<file path="src/rtl/vga_scan_controller.sv">
// vga_scan_controller: 640x480@60 VGA scan timing generator and renderer consumer.
// Walks the (h,v) raster, drives the linear pixel address to the renderer,
// and delays sync/blank flags to line up with the renderer's colour reply.
// Ports:
//   iClock       pixel clock (sole clock)
//   iResetN      asynchronous active-low reset
//   iPixel       renderer colour {R,G,B}, PIXEL_LATENCY cycles after oAddress
//   oAddress     linear pixel address y*H_ACTIVE+x (undelayed)
//   oFrameStart  one-cycle pulse when the counters wrap to (0,0) (undelayed)
//   oVBlank      high while v >= V_ACTIVE (undelayed)
//   oHSync       active-low hsync, delayed PIXEL_LATENCY+1 cycles
//   oVSync       active-low vsync, delayed PIXEL_LATENCY+1 cycles
//   oBlankN      high on visible pixels, delayed PIXEL_LATENCY+1 cycles
//   oRed/oGreen/oBlue  DAC colour, forced to zero outside the visible area
module vga_scan_controller #(
   parameter int unsigned H_ACTIVE      = 640,
   parameter int unsigned H_FP          = 16,
   parameter int unsigned H_SYNC        = 96,
   parameter int unsigned H_BP          = 48,
   parameter int unsigned V_ACTIVE      = 480,
   parameter int unsigned V_FP          = 10,
   parameter int unsigned V_SYNC        = 2,
   parameter int unsigned V_BP          = 33,
   parameter int unsigned PIXEL_LATENCY = 3
) (
   input  logic        iClock,
   input  logic        iResetN,
   input  logic [23:0] iPixel,
   output logic [18:0] oAddress,
   output logic        oFrameStart,
   output logic        oVBlank,
   output logic        oHSync,
   output logic        oVSync,
   output logic        oBlankN,
   output logic [7:0]  oRed,
   output logic [7:0]  oGreen,
   output logic [7:0]  oBlue
);

   localparam int unsigned CNT_W     = 10;
   localparam int unsigned ADDR_W    = 19;
   localparam int unsigned DLY       = PIXEL_LATENCY + 1;
   localparam int unsigned H_TOTAL   = H_ACTIVE + H_FP + H_SYNC + H_BP;
   localparam int unsigned V_TOTAL   = V_ACTIVE + V_FP + V_SYNC + V_BP;
   localparam int unsigned HS_START  = H_ACTIVE + H_FP;
   localparam int unsigned HS_END    = HS_START + H_SYNC - 1;
   localparam int unsigned VS_START  = V_ACTIVE + V_FP;
   localparam int unsigned VS_END    = VS_START + V_SYNC - 1;

   logic [CNT_W-1:0]  h_q, h_d, v_q, v_d;
   logic [ADDR_W-1:0] addr_q, addr_d;
   logic              fs_q, fs_d, vb_q, vb_d;
   logic              h_wrap_c, v_wrap_c, frame_wrap_c, next_active_c;
   logic              act_c, hs_c, vs_c;
   logic [DLY-1:0]    act_dly_q, hs_dly_q, vs_dly_q;
   logic [23:0]       rgb_q;

   // Next raster position; address is computed for the position being entered
   // so oAddress always matches the counters in the same cycle.
   always_comb begin
      h_wrap_c      = (h_q == CNT_W'(H_TOTAL - 1));
      v_wrap_c      = (v_q == CNT_W'(V_TOTAL - 1));
      frame_wrap_c  = h_wrap_c && v_wrap_c;
      h_d           = h_wrap_c ? '0 : h_q + CNT_W'(1);
      v_d           = v_q;
      if (h_wrap_c) begin
         v_d = v_wrap_c ? '0 : v_q + CNT_W'(1);
      end
      next_active_c = (h_d < CNT_W'(H_ACTIVE)) && (v_d < CNT_W'(V_ACTIVE));
      // Incremental address: hold through blanking, step on each visible pixel.
      addr_d = addr_q;
      if (frame_wrap_c) begin
         addr_d = '0;
      end else if (next_active_c) begin
         addr_d = addr_q + ADDR_W'(1);
      end
      fs_d = frame_wrap_c;
      vb_d = (v_d >= CNT_W'(V_ACTIVE));
   end

   // Flags of the current position, entering the delay line.
   always_comb begin
      act_c = (h_q < CNT_W'(H_ACTIVE)) && (v_q < CNT_W'(V_ACTIVE));
      hs_c  = !((h_q >= CNT_W'(HS_START)) && (h_q <= CNT_W'(HS_END)));
      vs_c  = !((v_q >= CNT_W'(VS_START)) && (v_q <= CNT_W'(VS_END)));
   end

   // Raster counters and undelayed outputs.
   always_ff @(posedge iClock or negedge iResetN) begin
      if (!iResetN) begin
         h_q    <= '0;
         v_q    <= '0;
         addr_q <= '0;
         fs_q   <= 1'b0;
         vb_q   <= 1'b0;
      end else begin
         h_q    <= h_d;
         v_q    <= v_d;
         addr_q <= addr_d;
         fs_q   <= fs_d;
         vb_q   <= vb_d;
      end
   end

   // Delay line; colour is captured on the edge that loads the last stage,
   // so it is gated by the stage just before it.
   always_ff @(posedge iClock or negedge iResetN) begin
      if (!iResetN) begin
         act_dly_q <= '0;
         hs_dly_q  <= '1;
         vs_dly_q  <= '1;
         rgb_q     <= '0;
      end else begin
         act_dly_q <= {act_dly_q[DLY-2:0], act_c};
         hs_dly_q  <= {hs_dly_q[DLY-2:0], hs_c};
         vs_dly_q  <= {vs_dly_q[DLY-2:0], vs_c};
         rgb_q     <= act_dly_q[DLY-2] ? iPixel : 24'h000000;
      end
   end

   assign oAddress    = addr_q;
   assign oFrameStart = fs_q;
   assign oVBlank     = vb_q;
   assign oHSync      = hs_dly_q[DLY-1];
   assign oVSync      = vs_dly_q[DLY-1];
   assign oBlankN     = act_dly_q[DLY-1];
   assign oRed        = rgb_q[23:16];
   assign oGreen      = rgb_q[15:8];
   assign oBlue       = rgb_q[7:0];

endmodule

</file>
<file path="config.mk">
export PLATFORM = asap7
export DESIGN_NAME = vga_scan_controller
export DESIGN_NICKNAME = d
export VERILOG_FILES = /design/src/rtl/vga_scan_controller.sv
export SDC_FILE = /design/constraint.sdc
export NUM_CORES = 1
export LEC_CHECK = 0
export BUFFER_PORTS_ARGS = -buffer_cell BUFx4_ASAP7_75t_R
export CORE_MARGIN = 2
export CORE_UTILIZATION = 60
export CORNER = BC
export CTS_CLUSTER_SIZE = 12
export DETAILED_ROUTE_END_ITERATION = 8
export GPL_TIMING_DRIVEN = 0
export PLACE_DENSITY = 0.86
export SETUP_SLACK_MARGIN = 10.0
export SLEW_MARGIN = 20
export SYNTH_ARGS = -nofsm -noshare
export SYNTH_HDL_FRONTEND = slang
export SYNTH_SLANG_ARGS = --single-unit
</file>
<file path="constraint.sdc">
# times in ps, capacitances in fF
create_clock -name iClock -period 660 [get_ports iClock]
set_clock_uncertainty 5 [all_clocks]
set_input_delay 66 -clock iClock [delete_from_list [all_inputs] [get_ports iClock]]
set_output_delay 66 -clock iClock [all_outputs]
set_load 1 [all_outputs]
</file>
Yosys cells after proc, flatten, opt, wreduce, memory -nomap -nowiden --
Cells that the tools add are included.
Word-level totals: bits in registers 77, bits of input ports 26, output and inout port bits 48
Cells by class: $add $sub $neg 3, magnitude comparators 9, equality and inequality tests 2, multiplexer cells 6, reductions and logical operators 8
Operator list (number):
- $mux W19 | 2
- $mux W10 | 3
- $mux W24 | 1
- $add A10 B1 Y10 const B | 2
- $eq A10 B10 Y1 const B | 2
- $ge A10 B9 Y1 const B | 2
- $lt A10 B10 Y1 const B | 2
- $lt A10 B9 Y1 const B | 2
- $add A19 B1 Y19 const B | 1
- $ge A10 B10 Y1 const B | 1
- $le A10 B10 Y1 const B | 1
- $le A10 B9 Y1 const B | 1
- $logic_and A1 B1 Y1 | 5
- $logic_not A1 Y1 | 2
- $reduce_bool A2 Y1 | 1

Depth between registers and ports, before layout --
Gate-level depths: netlist of run 1.
word-level depth 7, mapped depth 10, depth with buffers taken out 8

Worst setup path after synthesis of run 1 --
Ideal clock, no wire load.
path kind reg-to-reg, start register h_q[0], end register addr_q[14] (netlist: oAddress[14]), data arrival time 277.0 ps, slack 362.5 ps, cell stages (with the launch flop) 11, path through DFFASRHQNx1 OR5x1 BUFx6f OR3x2 OR5x2 INVx4 OR3x4 INVx6 OR3x2 BUFx6f OAI22x1
RTL lines:
- from (decl) | line 50 | logic [CNT_W-1:0] h_q, h_d, v_q, v_d;
- from (signal assigned) | line 91 | h_q <= '0;
- from (signal assigned) | line 97 | h_q <= h_d;
- $eq A10 B10 Y1 * | line 61 | h_wrap_c = (h_q == CNT_W'(H_TOTAL - 1));
- $logic_and A1 B1 Y1 * | line 63 | frame_wrap_c = h_wrap_c && v_wrap_c;
- named net frame_wrap_c | line 53 | logic h_wrap_c, v_wrap_c, frame_wrap_c, next_active_c;
- $mux W19 or $reduce_bool A2 Y1 (tied branches)
- to (signal assigned) | line 99 | addr_q <= addr_d;
- to (decl) | line 51 | logic [ADDR_W-1:0] addr_q, addr_d;
The timed path passes the listed nets; every way through them passes the cells marked *. A chain may end at the register's enable or synchronous reset.

Final worst setup path of run 1 --
start register h_q[0], end register addr_q[11] (netlist: oAddress[11])
The elaborated chain is that of the path after synthesis.

==> impl_summary.txt, run 1 <==
----------------------------------------------------
[Power]
  IR Drop Worst-Case VDD ... roughly 1.5 mV
  Total power of the final layout ... between 0.2 and 0.25 mW
  Leakage power figure ... roughly 35 nW
  Ratio of total power to cell area ... roughly 3700 nW/um^2

[Synthesis]
  Number of warning messages in the yosys log ... 1
  Library cell with the largest summed area after synthesis ... DFFASRHQNx1_ASAP7_75t_R
  Syn Area/Cell ... 0.1541 um^2
  Cell variety after synth ... 32
  Top cell type's share of synthesized area ... 0.5655
  Number of storage elements in the synthesis netlist ... just under 80
  Instance count of the mapped netlist ... approximately 340
  Area of the mapped netlist ... just over 50 um^2
  Sequential share of the synthesized area ... 0.5655
  Largest cells by area after synthesis ... DFFASRHQNx1_ASAP7_75t_R (57%), AND2x2_ASAP7_75t_R (5.9%), INVx1_ASAP7_75t_R (5.9%)

[Routing]
  Total detailed-routing wirelength ... around 1000 um
  Antenna-violating nets left ... 0
  1st-pass router iterations ... 3
  Routed length per instance ... around 1.7 um
  Count of vias placed by the detailed router ... around 3,600
  DRC viols ... 0
  Via-to-Cell Ratio ... roughly 6.3
  Number of DRC markers in iteration 0 ... 117

[Floorplanning]
  Placeable Area ... 81.79 um^2
  Initial cell density of the core ... 0.6310
  Die Span X ... about 13 um
  Row cnt ... 33
  Die boundary height ... 13.27 um
  Area of the die ... between 150 and 200 um^2
  I/O pin total ... 74

[Clock network]
  Clock slew at the register clock pins of the worst setup and hold paths ... about 31 ps
  CTS hold repair buffers ... 0
  Total clock sinks ... between 70 and 80
  Clock buffers created by TritonCTS ... 9
  Root buf cell ... BUFx2_ASAP7_75t_R
  Insertion delay to the later sink of the worst-skew pair ... 49 ps
  Setup repair bufs after CTS ... 0
  Clock tree from TritonCTS ... built
  Resized Gates After CTS ... 0
  Buffers from clock root to sink, at most ... 2
  Htree depth ... 3

[Timing]
  Final hold violations ... 0
  Final worst-path cycle share ... 0.4983
  Time the final worst path needs with I/O delays and setup ... 328.9 ps
  Fmax ... a little over 3000 MHz
  Number of endpoints failing setup at the final stage ... 0
  Max-slew violation count ... 0
  Remaining max-slew budget at the tightest pin ... 0.4485
  Final-layout setup total negative slack ... 0 ps
  RSZ-0062 raised after global routing ... false
  Pin slew with the least headroom to its limit ... 176.5 ps

[Global route]
  Number of global-route vias before repair ... roughly 3,200
  Overall routing resource usage ... 0.06865
  First-pass GRT wire length ... around 1.6 mm
  Largest net degree at the start of global routing ... a little under 80
  Global route total overflow ... 0

[Placement]
  Number of buffers inserted by port buffering ... 73
  Placed wire-length estimate ... between 700 and 800 um
  Placer congestion estimate ... slightly above 0.5

[Worst setup path]
  Worst endpoint required time ... slightly below 700 ps
  Critical path start-end classification ... reg -> reg
  Peak fanout along the critical path ... 10
  Category of the worst setup path launch point ... flip-flop
  Kind of end point of the critical path ... flip-flop
  WP data arrival ... approximately 360 ps

[Final layout]
  Diode insertion count for antenna repair ... 0
  Commonest cells after routing, fill and taps aside ... DFFASRHQNx1_ASAP7_75t_R (77), TIEHIx1_ASAP7_75t_R (77), BUFx4_ASAP7_75t_R (73), INVx1_ASAP7_75t_R (70), AND2x2_ASAP7_75t_R (35)
  Share of final-layout standard cells stronger than drive strength 1 ... 0.3420
  Final layout net count ... between 500 and 600
  Synth-to-layout area growth ... 27.49%

[Job]
  Count of max-cap constraint violations ... 0

[Run status]
  Result of the run ... finished clean

[Worst hold path]
  Kind of path behind the tightest hold check ... reg -> reg

----------------------------------------------------
==> per-layer routing <==
layer	GRT usage	vias to the layer above	routed length, um
M1	-	1325	-
M2	0.1644	1948	382
M3	0.1313	245	461
M4	0.02017	37	114
M5	0.02064	0	30
M6	0	0	0
M7	0	-	0
==> worst paths after layout <==
kind	from	slack, ps	cells past startpoint	endpoint
setup / recovery	h_q[0]$_DFF_PN0_	331	10	oAddress[11]$_DFFE_PN0P_
hold / removal	hs_dly_q[0]$_DFF_PN1_	24	1	hs_dly_q[1]$_DFF_PN1_
setup reg to reg	h_q[0]$_DFF_PN0_	331	10	oAddress[11]$_DFFE_PN0P_
hold reg to reg	hs_dly_q[0]$_DFF_PN1_	24	1	hs_dly_q[1]$_DFF_PN1_
max in group asynchronous	iResetN	549	1	hs_dly_q[3]$_DFF_PN1_
min in group asynchronous	iResetN	27	1	h_q[2]$_DFF_PN0_
==> flip-flops by register name, indices dropped and copies added, names as in the netlist <==
register,cells
oVBlank,1
v_q,10
act_dly_q,4
rgb_q,24
oFrameStart,1
oAddress,19
vs_dly_q,4
hs_dly_q,4
h_q,10
==> cells by family after synthesis <==
kind of cell / count (synthesis) / share of synthesized area
buffers and inverters: 83 / 0.08164
other: 1 / 0.0008475
AOI/OAI and AO/OA: 45 / 0.1042
xor gates and xnor gates: 11 / 0.03418
DFF: 77 / 0.5655
and+or+nand+nor: 118 / 0.2136
==> Yosys cell counts <==
cell type / count
AND2x2_ASAP7_75t_R: 35
AND3x1_ASAP7_75t_R: 10
AND4x1_ASAP7_75t_R: 4
AND5x1_ASAP7_75t_R: 2
AO21x1_ASAP7_75t_R: 9
AO32x1_ASAP7_75t_R: 4
AOI211x1_ASAP7_75t_R: 2
AOI21x1_ASAP7_75t_R: 1
BUFx2_ASAP7_75t_R: 9
BUFx6f_ASAP7_75t_R: 2
DFFASRHQNx1_ASAP7_75t_R: 77
INVx1_ASAP7_75t_R: 70
INVx4_ASAP7_75t_R: 1
INVx6_ASAP7_75t_R: 1
NAND2x1_ASAP7_75t_R: 5
NAND3x1_ASAP7_75t_R: 1
NOR2x1_ASAP7_75t_R: 7
NOR3x1_ASAP7_75t_R: 2
OA211x2_ASAP7_75t_R: 5
OA21x2_ASAP7_75t_R: 3
OAI21x1_ASAP7_75t_R: 10
OAI22x1_ASAP7_75t_R: 11
OR2x2_ASAP7_75t_R: 11
OR3x1_ASAP7_75t_R: 24
OR3x2_ASAP7_75t_R: 2
OR3x4_ASAP7_75t_R: 1
OR4x1_ASAP7_75t_R: 9
OR5x1_ASAP7_75t_R: 4
OR5x2_ASAP7_75t_R: 1
TIEHIx1_ASAP7_75t_R: 1
XNOR2x2_ASAP7_75t_R: 4
XOR2x2_ASAP7_75t_R: 7
==> cell type report <==
type / instances / area, um^2
flip-flops and latches: 77 / 29.19
clock inverters: 6 / 0.7582
well taps: 66 / 1.925
tie cells: 77 / 3.368
inverters: 72 / 3.266
plain buffers: 11 / 0.9477
repair buffers: 73 / 7.450
fillers: 399 / 15.99
clock buffers: 10 / 0.7290
multi-input cells: 174 / 18.17
==> power breakdown <==
group | switching [mW] | total (mW) | leakage, nW | internal, mW
combinational | 0.0111 | 0.0229 | 25.2 | 0.0118
sequential | 0.000836 | 0.125 | 8.71 | 0.124
clock | 0.0672 | 0.0942 | 0.855 | 0.0270
==> per-stage QoR <==
step	instances	hold slack [ps]	setup WS, ps	utilization	instance area [um^2]
finish	566	23.78	331.1	0.8045	65.80
global route	566	22.57	323.2	0.8045	65.80
CTS	566	23.95	334.2	0.8045	65.80
detailed placement	550	26.23	342.2	0.7863	64.31
global placement	550	25.86	343.6	0.7863	64.31
floorplan	411	25.83	362.5	-	54.94
==> critical path, stage by stage (launching register included) <==
cell                     delay (ps)
DFFASRHQNx1_ASAP7_75t_R          59
OR5x1_ASAP7_75t_R                39
BUFx6f_ASAP7_75t_R               17
OR3x2_ASAP7_75t_R                30
OR5x2_ASAP7_75t_R                48
INVx4_ASAP7_75t_R                13
OR3x4_ASAP7_75t_R                23
INVx6_ASAP7_75t_R                10
OR3x2_ASAP7_75t_R                29
BUFx6f_ASAP7_75t_R               20
OAI22x1_ASAP7_75t_R              13
Note: power is estimated with default switching activity, not from simulation.
==> run 2, diff against run 1 <==
--- a/config.mk
+++ b/config.mk
@@ -7,12 +7,12 @@
 export LEC_CHECK = 0
 export BUFFER_PORTS_ARGS = -buffer_cell BUFx4_ASAP7_75t_R
 export CORE_MARGIN = 2
-export CORE_UTILIZATION = 60
+export CORE_UTILIZATION = 56
 export CORNER = BC
 export CTS_CLUSTER_SIZE = 12
 export DETAILED_ROUTE_END_ITERATION = 8
 export GPL_TIMING_DRIVEN = 0
-export PLACE_DENSITY = 0.86
+export PLACE_DENSITY = 0.81
 export SETUP_SLACK_MARGIN = 10.0
 export SLEW_MARGIN = 20
 export SYNTH_ARGS = -nofsm -noshare
==> constraint.sdc (replaced) <==
# times in ps, capacitances in fF
create_clock -name iClock -period 310 [get_ports iClock]
set_clock_uncertainty 5 [all_clocks]
set_input_delay 31 -clock iClock [delete_from_list [all_inputs] [get_ports iClock]]
set_output_delay 31 -clock iClock [all_outputs]
set_load 1 [all_outputs]
==> impl_summary.txt, run 2 (synthesis gave the netlist of run 1 again) <==
----------------------------------------------------
[Run status]
  Result of the run ... finished, violations left
  Failing checks ... negative hold slack

[Worst hold path]
  Kind of path behind the tightest hold check ... in -> async

[Power]
  IR Drop Worst-Case VDD ... 2.433 mV (+63%)
  Ratio of total power to cell area ... 7689 nW/um^2 (+110%)
  Leakage power figure ... 37.85 nW (+8.8%)
  Total power of the final layout ... 0.5328 mW (+120%)

[Job]
  Count of max-cap constraint violations ... 0 (unchanged)

[Routing]
  Routed length per instance ... 1.758 um (+0.80%)
  DRC viols ... 0 (unchanged)
  Detail Route M4 WL ... 130 um (+14%)
  M2 WL ... 398 um (+4.2%)
  Via-to-Cell Ratio ... 6.105 (-2.8%)
  Number of DRC markers in iteration 0 ... 120 (+2.6%)
  Total detailed-routing wirelength ... 1.074 mm (+8.8%)
  Antenna-violating nets left ... 0 (unchanged)
  Count of vias placed by the detailed router ... 3,730 (+4.9%)
  1st-pass router iterations ... 3 (unchanged)
  Total M3 wirelength after detailed routing ... 504 um (+9.3%)

[Clock network]
  Root buf cell ... BUFx2_ASAP7_75t_R
  Htree depth ... 3 (unchanged)
  Total clock sinks ... 77 (unchanged)
  Clock tree from TritonCTS ... built
  Buffers from clock root to sink, at most ... 2 (unchanged)
  Clock slew at the register clock pins of the worst setup and hold paths ... 32 ps (about the same)
  Insertion delay to the later sink of the worst-skew pair ... 49 ps (about the same)
  Clock buffers created by TritonCTS ... 9 (unchanged)

[Floorplanning]
  Die boundary height ... 13.60 um (+2.5%)
  I/O pin total ... 74 (unchanged)
  Initial cell density of the core ... 0.5916 (-0.03944)
  Placeable Area ... 87.25 um^2 (+6.7%)
  Row cnt ... 34 (+3.0%)
  Die Span X ... 13.60 um (+2.5%)
  Area of the die ... 185.0 um^2 (+5.0%)

[Placement]
  Placed inst area ... 64.37 um^2 (about the same)
  Number of buffers inserted by port buffering ... 73 (unchanged)
  Placed wire-length estimate ... 735.6 um (-1.8%)
  Placer congestion estimate ... 0.5385 (+5.0%)
  Pre-CTS worst setup slack ... -7.018 ps (-349.2 ps)

[Worst setup path]
  Kind of end point of the critical path ... flip-flop
  Reg-to-reg slack, setup ... 16 ps (-315 ps)
  Chain of cells forming the critical path ... OR5x1 -> BUFx6f -> OR3x2 -> OR5x2 -> INVx4 -> OR3x4 -> INVx6 -> OR3x2 -> BUFx6f -> OAI22x1
  WP data arrival ... 323 ps (-35 ps)
  Slowest stage cell on the critical path ... DFFASRHQNx1_ASAP7_75t_R
  Cell family with most CP delay ... simple AND/OR/NAND/NOR gates
  Worst endpoint required time ... 339 ps (-350 ps)
  Category of the worst setup path launch point ... flip-flop
  Peak fanout along the critical path ... 10 (unchanged)
  Delay contributed by the slowest stage of the critical path ... 54 ps (-5 ps)
  Critical path start-end classification ... reg -> reg
  Bufs and invs on worst path ... 4 (unchanged)

[Global route]
  First-pass GRT wire length ... 1.692 mm (+5.6%)
  Number of global-route vias before repair ... 3,435 (+7.6%)
  Global route total overflow ... 0 (unchanged)
  Largest net degree at the start of global routing ... 78 (unchanged)
  Overall routing resource usage ... 0.07082 (+0.002175)

[Final layout]
  Share of final-layout standard cells stronger than drive strength 1 ... 0.3959 (+0.05395)
  Diode insertion count for antenna repair ... 0 (unchanged)
  Combined area of the multi-input logic cells ... 18.18 um^2 (about the same)
  Final layout net count ... 564 (+8.3%)
  Post-route design area ... 69.30 um^2 (+5.3%)
  Synth-to-layout area growth ... 34.27%
  Util after Layout ... 0.7943 (-0.01017)
  Count of fill cells added during filler insertion ... 394 (-1.3%)
  Max reg flops ... 24 (unchanged)
  Storage element area ... 29.19 um^2 (unchanged)
  Largest register by flop count ... rgb_q
  Commonest cells after routing, fill and taps aside ... DFFASRHQNx1_ASAP7_75t_R (77), TIEHIx1_ASAP7_75t_R (77), BUFx4_ASAP7_75t_R (73), INVx1_ASAP7_75t_R (70), BUFx2_ASAP7_75t_R (49)

[Timing]
  Max-slew violation count ... 0 (unchanged)
  Remaining max-slew budget at the tightest pin ... 0.2158 (-0.2327)
  Final worst hold slack ... -13.89 ps (-37.67 ps)
  Final worst-path cycle share ... 0.9482 (+0.4500)
  PnR worst setup slack ... 16.04 ps (-315.1 ps)
  Fmax ... 3402 MHz (+12%)
  Number of endpoints failing setup at the final stage ... 0 (unchanged)
  Final hold violations ... 4 (+4)
  RSZ-0062 raised after global routing ... false
  Pin slew with the least headroom to its limit ... 250.9 ps (+74.45 ps)
  Time the final worst path needs with I/O delays and setup ... 294.0 ps (-34.90 ps)

----------------------------------------------------
[run 2: changes by cell type in the layout (fill, tap and decap cells not counted), sizes merged]
cell | previous run | this run
BUF | 94 | 136
INV | 77 | 78
[run 2: final cells by class]
type	count	area share
clock buffer	9	0.009468
multi-input combinational	174	0.2624
clock inverter	7	0.01283
tie	77	0.04860
timing repair buffer	116	0.1559
inverter	72	0.04713
buffer	11	0.01389
sequential	77	0.4212
tap	68	0.02861
[run 2: worst paths after layout]
path | end | startpoint | depth (start not counted)
min in group iClock | rgb_q[7]$_DFF_PN0_ | iPixel[7] | 3
worst min-delay path | h_q[3]$_DFF_PN0_ | iResetN | 2
max in group asynchronous | vs_dly_q[3]$_DFF_PN1_ | iResetN | 2
worst max-delay path | oAddress[11]$_DFFE_PN0P_ | h_q[0]$_DFF_PN0_ | 10
worst min register to register | act_dly_q[2]$_DFF_PN0_ | act_dly_q[1]$_DFF_PN0_ | 1
worst max register to register | oAddress[11]$_DFFE_PN0P_ | h_q[0]$_DFF_PN0_ | 10
[run 2: worst reg2reg max path: stages, from the launching register on]
cell	delay [ps]
DFFASRHQNx1_ASAP7_75t_R	54
OR5x1_ASAP7_75t_R	36
BUFx6f_ASAP7_75t_R	17
OR3x2_ASAP7_75t_R	27
OR5x2_ASAP7_75t_R	43
INVx4_ASAP7_75t_R	7
OR3x4_ASAP7_75t_R	19
INVx6_ASAP7_75t_R	10
OR3x2_ASAP7_75t_R	31
BUFx6f_ASAP7_75t_R	17
OAI22x1_ASAP7_75t_R	13
[run 2: timing repair]
item / 4_1_cts / 5_1_grt
cloned: 1 / 0
hold buffers: 25 / 7
hold endpoints to repair: 26 / 7
pin swaps: 5 / 3
resized for setup: 4 / 1
setup buffers: 6 / 4
setup endpoints to repair: 12 / 13
[run 2: power by group]
part	leakage (nW)	switching (mW)	total, mW	internal, mW
combinational	28.2	0.0266	0.0584	0.0318
clock	0.915	0.151	0.209	0.0580
sequential	8.71	0.00184	0.266	0.264
total	37.9	0.179	0.533	0.354
[run 2: stage by stage]
| step | hold WS, ps | TNS (ps) | instances |
|---|---|---|---|
| CTS | 1.553 | 0 | 600 |
| global route | 0.1083 | 0 | 611 |
| detailed placement | 26.33 | -62.18 | 552 |
| floorplan | 0.2083 | 0 | 411 |
| global placement | 25.85 | -52.07 | 552 |
| finish | -13.89 | 0 | 611 |
[run 2: per-layer routing]
layer  part of all wire  track usage
M7                    0            0
M6                    0            0
M5                0.038      0.02381
M4                 0.12      0.02696
M3                 0.47       0.1331
M2                 0.37       0.1649
==> run 3, diff against run 2 <==
==> constraint.sdc (replaced) <==
# times in ps, capacitances in fF
create_clock -name iClock -period 310 [get_ports iClock]
set_clock_uncertainty 5 [all_clocks]
set_input_delay 62 -clock iClock [delete_from_list [all_inputs] [get_ports iClock]]
set_output_delay 62 -clock iClock [all_outputs]
set_load 1 [all_outputs]
==> impl_summary.txt, run 3 (synthesis gave the netlist of run 1 again) <==
----------------------------------------------------
[Timing]
  Remaining max-slew budget at the tightest pin ... 0.3498 (+0.1340)
  Final worst-path cycle share ... 0.9504 (+0.002108)
  Final hold violations ... 0 (-4)
  Final worst hold slack ... 8.733 ps (+22.62 ps)
  PnR worst setup slack ... 15.39 ps (-0.6534 ps)
  RSZ-0062 raised after global routing ... false
  Number of endpoints failing setup at the final stage ... 0 (unchanged)
  Fmax ... 3394 MHz (-0.22%)
  Pin slew with the least headroom to its limit ... 208.1 ps (-42.87 ps)
  Max-slew violation count ... 0 (unchanged)
  Time the final worst path needs with I/O delays and setup ... 294.6 ps (+0.6534 ps)

[Final layout]
  Count of placed standard cells in the final layout, fillers left out ... 579 (-5.2%)
  Final layout net count ... 532 (-5.7%)
  Diode insertion count for antenna repair ... 0 (unchanged)
  Commonest cells after routing, fill and taps aside ... DFFASRHQNx1_ASAP7_75t_R (77), TIEHIx1_ASAP7_75t_R (77), BUFx4_ASAP7_75t_R (73), INVx1_ASAP7_75t_R (70), AND2x2_ASAP7_75t_R (35)
  Synth-to-layout area growth ... 29.75%
  Largest register by flop count ... rgb_q
  Util after Layout ... 0.7675 (-0.02674)
  Share of final-layout standard cells stronger than drive strength 1 ... 0.3581 (-0.03783)
  Max reg flops ... 24 (unchanged)

[Worst setup path]
  Bufs and invs on worst path ... 4 (unchanged)
  Worst endpoint required time ... 339 ps (about the same)
  Category of the worst setup path launch point ... flip-flop
  Slowest stage cell on the critical path ... DFFASRHQNx1_ASAP7_75t_R
  Peak fanout along the critical path ... 10 (unchanged)
  Kind of end point of the critical path ... flip-flop
  Cell family with most CP delay ... simple AND/OR/NAND/NOR gates
  WP data arrival ... 324 ps (about the same)
  Critical path start-end classification ... reg -> reg
  Delay contributed by the slowest stage of the critical path ... 54 ps (about the same)
  Chain of cells forming the critical path ... OR5x1 -> BUFx6f -> OR3x2 -> OR5x2 -> INVx4 -> OR3x4 -> INVx6 -> OR3x2 -> BUFx6f -> OAI22x1

[Power]
  Total power of the final layout ... 0.5216 mW (-2.1%)
  Combinational share of power ... 0.093 (-0.017)
  Reg power frac ... 0.509 (+0.010)
  Ratio of total power to cell area ... 7789 nW/um^2 (+1.3%)
  Clock group share of total power ... 0.398 (+0.006)
  IR Drop Worst-Case VDD ... 2.276 mV (-6.4%)
  Leakage power figure ... 36.46 nW (-3.7%)
  Net Sw Power ... 0.1748 mW (-2.4%)
  Share of total power consumed by net switching ... 0.3351 (-0.001087)
  Internal power ... 0.3468 mW (-1.9%)

[Global route]
  Number of global-route vias before repair ... 3,246 (-5.5%)
  Global route total overflow ... 0 (unchanged)
  Overall routing resource usage ... 0.06602 (-0.004803)
  First-pass GRT wire length ... 1.573 mm (-7.0%)
  Largest net degree at the start of global routing ... 78 (unchanged)

[Placement]
  Number of buffers inserted by port buffering ... 73 (unchanged)
  Pre-CTS worst setup slack ... -7.018 ps (unchanged)
  Placed wire-length estimate ... 735.6 um (unchanged)
  Placed insts ... 552 (unchanged)
  Placer congestion estimate ... 0.5385 (unchanged)

[Floorplanning]
  I/O pin total ... 74 (unchanged)
  Initial cell density of the core ... 0.5916 (unchanged)
  Row cnt ... 34 (unchanged)
  Die boundary height ... 13.60 um (unchanged)
  Die Span X ... 13.60 um (unchanged)
  Placeable Area ... 87.25 um^2 (unchanged)
  Area of the die ... 185.0 um^2 (unchanged)

[Routing]
  Routed length per instance ... 1.724 um (-1.9%)
  Via-to-Cell Ratio ... 6.079 (-0.41%)
  Total M3 wirelength after detailed routing ... 452 um (-10%)
  Number of DRC markers in iteration 0 ... 138 (+15%)
  DRC viols ... 0 (unchanged)
  1st-pass router iterations ... 2 (-1)
  Detail Route M4 WL ... 107 um (-18%)
  Total detailed-routing wirelength ... 998 um (-7.1%)
  Count of vias placed by the detailed router ... 3,520 (-5.6%)
  M2 WL ... 400 um (+0.50%)
  Antenna-violating nets left ... 0 (unchanged)

[Run status]
  Result of the run ... finished clean

[Clock network]
  Root buf cell ... BUFx2_ASAP7_75t_R
  Buffers from clock root to sink, at most ... 2 (unchanged)
  Clock slew at the register clock pins of the worst setup and hold paths ... 32 ps (about the same)
  Clock buffers created by TritonCTS ... 9 (unchanged)
  Clock tree from TritonCTS ... built
  Htree depth ... 3 (unchanged)
  Insertion delay to the later sink of the worst-skew pair ... 49 ps (about the same)
  Total clock sinks ... 77 (unchanged)

[Worst hold path]
  Kind of path behind the tightest hold check ... in -> async

[Job]
  Count of max-cap constraint violations ... 0 (unchanged)

----------------------------------------------------
run 3: cell type report:
cell class	instances	area [um^2]
Sequential cell	77	29.19
Fill cell	440	20.28
Multi-Input combinational cell	174	18.18
Timing Repair Buffer	84	8.471
Tie cell	77	3.368
Inverter	72	3.266
Tap cell	68	1.983
Buffer	11	0.9623
Clock inverter	7	0.8894
Clock buffer	9	0.6561
run 3: worst paths after layout:
path / start / slack, ps / cells after the start / to
setup / recovery: h_q[0]$_DFF_PN0_ / 15 / 10 / oAddress[11]$_DFFE_PN0P_
hold / removal: iResetN / 9 / 1 / h_q[3]$_DFF_PN0_
setup reg to reg: h_q[0]$_DFF_PN0_ / 15 / 10 / oAddress[11]$_DFFE_PN0P_
hold reg to reg: act_dly_q[1]$_DFF_PN0_ / 23 / 1 / act_dly_q[2]$_DFF_PN0_
max in group asynchronous: iResetN / 183 / 1 / vs_dly_q[3]$_DFF_PN1_
min in group iClock: iPixel[0] / 22 / 2 / rgb_q[0]$_DFF_PN0_
run 3: repair_timing:
item | CTS | global route
gates cloned | 1 | 0
setup buffers | 6 | 4
resized for setup | 4 | 1
hold buffers | 0 | 0
setup endpoints to repair | 12 | 13
pin swaps | 5 | 1
run 3: power groups by stage:
| stage | registers [mW] | logic, mW | clock network (mW) |
|---|---|---|---|
| after floorplan | 0.273 | 0.0185 | 0 |
| after global placement | 0.273 | 0.0485 | 0 |
| after detailed placement | 0.274 | 0.0488 | 0 |
| after CTS | 0.265 | 0.0488 | 0.210 |
| after global routing | 0.266 | 0.0517 | 0.221 |
| final | 0.265 | 0.0486 | 0.208 |
run 3: stage by stage:
stage               instance area [um^2]  TNS, ps
global placement                   64.37   -52.07
floorplan                          54.94        0
CTS                                66.60        0
detailed placement                 64.37   -62.18
finish                             66.97        0
global route                       66.97        0
run 3: per-layer routing:
layer | vias to the layer above | GRT usage | share of wire
M3 | 229 | 0.1207 | 0.45
M7 | - | 0 | 0
M2 | 1913 | 0.1594 | 0.40
M6 | 0 | 0 | 0
M5 | 0 | 0.02159 | 0.037
M1 | 1347 | - | -
M4 | 31 | 0.02391 | 0.11
